[src/rtl/uop_queue_pkg.sv]
// Shared uop definitions for the decode-to-rename queue: payload width, field
// offsets and the default number of uops per cycle.
package uop_queue_pkg;

  localparam int unsigned UOP_W    = 97;
  localparam int unsigned NUM_UOPS = 2;

  // Field offsets within a 97-bit uop
  localparam int unsigned UOP_VALID_BIT   = 0;
  localparam int unsigned UOP_BPRED_BIT   = 1;
  localparam int unsigned UOP_BRID_LSB    = 2;
  localparam int unsigned UOP_BRID_MSB    = 7;
  localparam int unsigned UOP_FU_LSB      = 8;
  localparam int unsigned UOP_FU_MSB      = 9;
  localparam int unsigned UOP_OPCODE_LSB  = 10;
  localparam int unsigned UOP_OPCODE_MSB  = 15;
  localparam int unsigned UOP_PC_LSB      = 33;
  localparam int unsigned UOP_PC_MSB      = 64;
  localparam int unsigned UOP_IMM_LSB     = 65;
  localparam int unsigned UOP_IMM_MSB     = 96;

  typedef logic [UOP_W-1:0] uop_t;

endpackage

[src/rtl/uop_queue_ram.sv]
// Entry storage for uop_queue: NUM_UOPS write ports, NUM_UOPS asynchronous read
// ports. Storage is not reset.
module uop_queue_ram #(
  parameter int unsigned NUM_UOPS = 2,
  parameter int unsigned DEPTH    = 8,
  parameter int unsigned WIDTH    = 97
) (
  input  logic                                clk,
  input  logic [NUM_UOPS-1:0]                 we,
  input  logic [NUM_UOPS*$clog2(DEPTH)-1:0]   waddr,
  input  logic [NUM_UOPS*WIDTH-1:0]           wdata,
  input  logic [NUM_UOPS*$clog2(DEPTH)-1:0]   raddr,
  output logic [NUM_UOPS*WIDTH-1:0]           rdata
);

  localparam int unsigned AW = $clog2(DEPTH);

  logic [WIDTH-1:0] mem [DEPTH];

  // Write addresses are always distinct, so port order never matters
  always_ff @(posedge clk) begin
    for (int unsigned i = 0; i < NUM_UOPS; i++) begin
      if (we[i]) mem[waddr[i*AW+:AW]] <= wdata[i*WIDTH+:WIDTH];
    end
  end

  always_comb begin
    rdata = '0;
    for (int unsigned k = 0; k < NUM_UOPS; k++) begin
      rdata[k*WIDTH+:WIDTH] = mem[raddr[k*AW+:AW]];
    end
  end

endmodule

[src/rtl/uop_queue.sv]
// Multi-lane uop FIFO between decode and rename. Optional same-cycle bypass
// of an empty queue is enabled by defining UOPQ_BYPASS_EN.
module uop_queue #(
  parameter int unsigned NUM_UOPS = uop_queue_pkg::NUM_UOPS,
  parameter int unsigned DEPTH    = 8
) (
  input  logic                                     clk,
  input  logic                                     rst,
  input  logic [NUM_UOPS*uop_queue_pkg::UOP_W-1:0] IN_uop,
  input  logic [NUM_UOPS-1:0]                      IN_valid,
  output logic                                     OUT_ready,
  input  logic                                     IN_invalidate,
  input  logic                                     IN_stall,
  output logic [NUM_UOPS*uop_queue_pkg::UOP_W-1:0] OUT_uop,
  output logic [NUM_UOPS-1:0]                      OUT_valid,
  output logic [$clog2(DEPTH):0]                   OUT_count
);
  import uop_queue_pkg::*;

  localparam int unsigned AW = $clog2(DEPTH);
  localparam int unsigned CW = AW + 1;

  logic [AW-1:0]            head_q, head_d, tail_q, tail_d;
  logic [CW-1:0]            count_q, count_d;
  logic [NUM_UOPS-1:0]      enq, we;
  logic [NUM_UOPS*AW-1:0]   waddr, raddr;
  logic [NUM_UOPS*UOP_W-1:0] rdata;
  logic [CW-1:0]            n_wr, n_out, n_deq;
  logic                     bypass;

  assign OUT_ready = (count_q <= CW'(DEPTH - NUM_UOPS));
  assign OUT_count = count_q;

  always_comb begin
    enq = IN_valid & {NUM_UOPS{OUT_ready && !IN_invalidate}};
`ifdef UOPQ_BYPASS_EN
    bypass = (count_q == '0);
`else
    bypass = 1'b0;
`endif
    // A bypassed group that rename accepts is consumed and never stored
    we = (bypass && !IN_stall) ? '0 : enq;

    n_wr  = '0;
    waddr = '0;
    for (int unsigned i = 0; i < NUM_UOPS; i++) begin
      waddr[i*AW+:AW] = tail_q + n_wr[AW-1:0];
      if (we[i]) n_wr = n_wr + CW'(1);
    end

    raddr = '0;
    for (int unsigned k = 0; k < NUM_UOPS; k++) begin
      raddr[k*AW+:AW] = head_q + AW'(k);
    end

    n_out = (count_q < CW'(NUM_UOPS)) ? count_q : CW'(NUM_UOPS);
    n_deq = (IN_stall || IN_invalidate) ? '0 : n_out;

    head_d  = head_q + n_deq[AW-1:0];
    tail_d  = tail_q + n_wr[AW-1:0];
    count_d = count_q + n_wr - n_deq;
  end

  // Invalid lanes drive all zeros; valid lanes carry the entry with bit 0 set
  always_comb begin
    OUT_valid = '0;
    OUT_uop   = '0;
    for (int unsigned k = 0; k < NUM_UOPS; k++) begin
      if (CW'(k) < n_out) begin
        OUT_valid[k]            = 1'b1;
        OUT_uop[k*UOP_W+:UOP_W] = rdata[k*UOP_W+:UOP_W] | UOP_W'(1);
      end
    end
`ifdef UOPQ_BYPASS_EN
    if (bypass) begin
      int unsigned idx;
      idx = 0;
      for (int unsigned i = 0; i < NUM_UOPS; i++) begin
        if (enq[i]) begin
          OUT_valid[idx]            = 1'b1;
          OUT_uop[idx*UOP_W+:UOP_W] = IN_uop[i*UOP_W+:UOP_W] | UOP_W'(1);
          idx++;
        end
      end
    end
`endif
  end

  always_ff @(posedge clk) begin
    if (rst || IN_invalidate) begin
      head_q  <= '0;
      tail_q  <= '0;
      count_q <= '0;
    end else begin
      head_q  <= head_d;
      tail_q  <= tail_d;
      count_q <= count_d;
    end
  end

  uop_queue_ram #(
    .NUM_UOPS (NUM_UOPS),
    .DEPTH    (DEPTH),
    .WIDTH    (UOP_W)
  ) u_ram (
    .clk   (clk),
    .we    (we),
    .waddr (waddr),
    .wdata (IN_uop),
    .raddr (raddr),
    .rdata (rdata)
  );

endmodule

[config.mk]
export PLATFORM = asap7
export DESIGN_NAME = uop_queue
export DESIGN_NICKNAME = d
export VERILOG_FILES = /design/src/rtl/uop_queue_pkg.sv /design/src/rtl/uop_queue_ram.sv /design/src/rtl/uop_queue.sv
export SDC_FILE = /design/constraint.sdc
export NUM_CORES = 2
export LEC_CHECK = 0
export BUFFER_PORTS_ARGS = -buffer_cell BUFx2_ASAP7_75t_R
export CORE_UTILIZATION = 50
export CORNER = BC
export CTS_BUF_LIST = BUFx8_ASAP7_75t_R
export DETAILED_ROUTE_END_ITERATION = 10
export PLACE_DENSITY = 0.82
export SYNTH_ARGS = -nofsm -noshare
export SYNTH_HDL_FRONTEND = slang
export SYNTH_HIERARCHICAL = 1
export SYNTH_MINIMUM_KEEP_SIZE = 0
export SYNTH_SLANG_ARGS = --single-unit
[constraint.sdc]
# times in ps, capacitances in fF
create_clock -name clk -period 720 [get_ports clk]
set_clock_uncertainty 10 [all_clocks]
set_input_delay 72 -clock clk [delete_from_list [all_inputs] [get_ports clk]]
set_output_delay 72 -clock clk [all_outputs]
set_load 5 [all_outputs]
==> impl_results.md <==
- Outcome: complete, but fails checks
- Failing checks: slew limit
- Area growth syn-to-layout: 2.83%
- Core Util, Final: 0.517
- GR Overflow Total: 0
- PostCTS Resize Cnt: 0
- Nets: 7272
- Average cell area after synthesis: approximately 0.11 µm²
- Pleak: roughly 570 nW
- Worst Setup End Kind: primary output
- Wire length per cell: roughly 3.7 µm
- IO Pins: ~400
- Share of cells above drive strength 1: 0.358
- Final setup violation count: 0
- Worst slack, placed: around 220 ps
- Fmax: 1550 MHz
- Core Region: 1640 µm²
- Antenna viol nets, final: 0
- Vias in the first global route: 66.6k
- Final Max Tran Viols: 9
- Mapped cell area: just over 800 µm²
- Antenna Cells: 0
- Final hold violation count: 0
- Width of the die: between 40 and 50 µm
- Die area: roughly 1800 µm²
- Family with the most delay on the worst path: buffers and inverters
- Maximum vdd drop: roughly 0.0022 V
- Final WL: roughly 28 mm
- Worst Hold Class: primary input to register
- Final routed DRC violation total: 0
- Sink Count: around 800
- Clock Pin Slew Worst Setup and Hold Paths: 13 ps
- Crit path DAT: 561 ps
- Worst skew pair latency: ~81 ps
- RSZ-0062 raised after global routing: no
- CP Launch Type: register
- Slew margin rel.: -0.00927
- WP buf/inv: 4
- Largest net degree at the start of global routing: 145
- DR pass1 iterations: 8
- Critical-path maximum fanout: roughly 130
- Slowest stage delay, CP: between 70 and 80 ps
- Final setup TNS: 0 ps
- Max clock buf depth: 3
- Crit path depth: 8
- DR iter-0 viols: roughly 2.8k
- Via density: around 10
- Detail Placement HPWL: about 15 mm
- Port Buffers: approximately 400
- Slew @ Worst Pin: between 300 and 400 ps
- TritonCTS clock tree: built
- Setup Crit Path Kind: register to primary output
- Slowest cell on crit path: DFFHQNx3
- Routability cong.: a little under 0.6
- Period utilization: 0.893
- CP Cell Sequence: INVx3 > BUFx6f > BUFx3 > OA211x2 > OR3x1 > OA21x2 > AND2x2 > BUFx2
- Worst Setup Slack, final: around 77 ps
- Ys Warns: 33
- H-tree levels: 3
- CTS Buf Count: 95
- Minimum clock period: between 600 and 700 ps
- Clk root buf: BUFx8
- Worst EP required: around 640 ps
- Hold path cells: 3
- MaxCap Viol Count: 0
- Vias: roughly 76k
- First-pass GRT wire length: between 30 and 40 mm
- Reg2Reg Depth: 6
- Power per cell area: 6900 nW/µm²
- All-layer global routing usage: 0.174
- Cells after synthesis: roughly 7.2k
- Die Span Y: 42.7 µm
- Net Count, Synth: between 7k and 8k
- # rows: 150
- Initial Utilization: 0.503
[stage by stage]
step	total power [mW]	instance area (µm²)	std cells	hold slack [ps]
5_1_grt	5.98	850	7518	7.12
3_5_place_dp	4.42	818	7249	40.8
3_3_place_gp	4.39	817	7248	41.0
4_1_cts	5.82	849	7515	3.86
2_1_floorplan	4.11	827	7225	40.0
6_report	5.87	850	7518	13.4
[power breakdown]
group | internal (mW) | switching, mW
registers | 2.13 | 0.248
logic | 1.13 | 0.905
clock network | 0.796 | 0.655
total | 4.06 | 1.81
[final cells by class]
class                   instances  area, µm²
flip-flops and latches        778        227
multi-input cells            4883        506
well taps                     376       11.0
fillers                      8022        795
clock inverters                45       2.54
clock buffers                 125       21.9
inverters                     701       31.1
repair buffers                610       50.2
[cell usage in the layout, fill, tap and decap left out, drive strengths merged]
| master | count |
|---|---|
| DFFHQN | 778 |
| NAND2 | 774 |
| OA21 | 771 |
| OA211 | 769 |
| INV | 745 |
| BUF | 735 |
| AO21 | 580 |
| AND4 | 387 |
| AO221 | 384 |
| NOR2 | 297 |
| AOI21 | 289 |
| AND2 | 208 |
| OR5 | 196 |
| OR3 | 194 |
| AND3 | 9 |
| XNOR2 | 8 |
| OR4 | 5 |
| XOR2 | 3 |
| FA | 3 |
| OA31 | 1 |
| NOR3 | 1 |
| OAI21 | 1 |
| OR2 | 1 |
| AOI211 | 1 |
| MAJ | 1 |
| CKINVDC | 1 |
[worst register-to-register path, stage by stage, from the launching register on]
cell	delay, ps
DFFHQNx1	40
INVx3	56
INVx4	97
OR4x2	148
BUFx3	44
AO221x1	111
OA21x2	14
[worst paths after layout]
check / startpoint / end / slack (ps)
setup / recovery: head_q[0]$_SDFF_PP0_ / OUT_uop[84] / 77
hold / removal: IN_uop[112] / u_ram/mem[6][15]$_DFFE_PP_ / 13
setup reg to reg: tail_q[2]$_SDFF_PP0_ / u_ram/mem[6][68]$_DFFE_PP_ / 193
hold reg to reg: u_ram/mem[4][37]$_DFFE_PP_ / u_ram/mem[4][37]$_DFFE_PP_ / 42
[sequential cells by signal (all words and copies together), names as in the netlist]
name	flops
tail_q	3
u_ram/mem	768
OUT_count	4
head_q	3
[what timing repair did]
item | CTS | global route
setup buffers | 0 | 0
hold endpoints to repair | 382 | 0
hold buffers | 96 | 0
[metal layers]
metal / GRT usage / routed length (µm)
M7: 0.00164 / 24
M6: 0 / 32
M5: 0.0467 / 1280
M4: 0.0706 / 5760
M3: 0.345 / 12800
M2: 0.389 / 7980
Note: power is estimated with default switching activity, not from simulation.
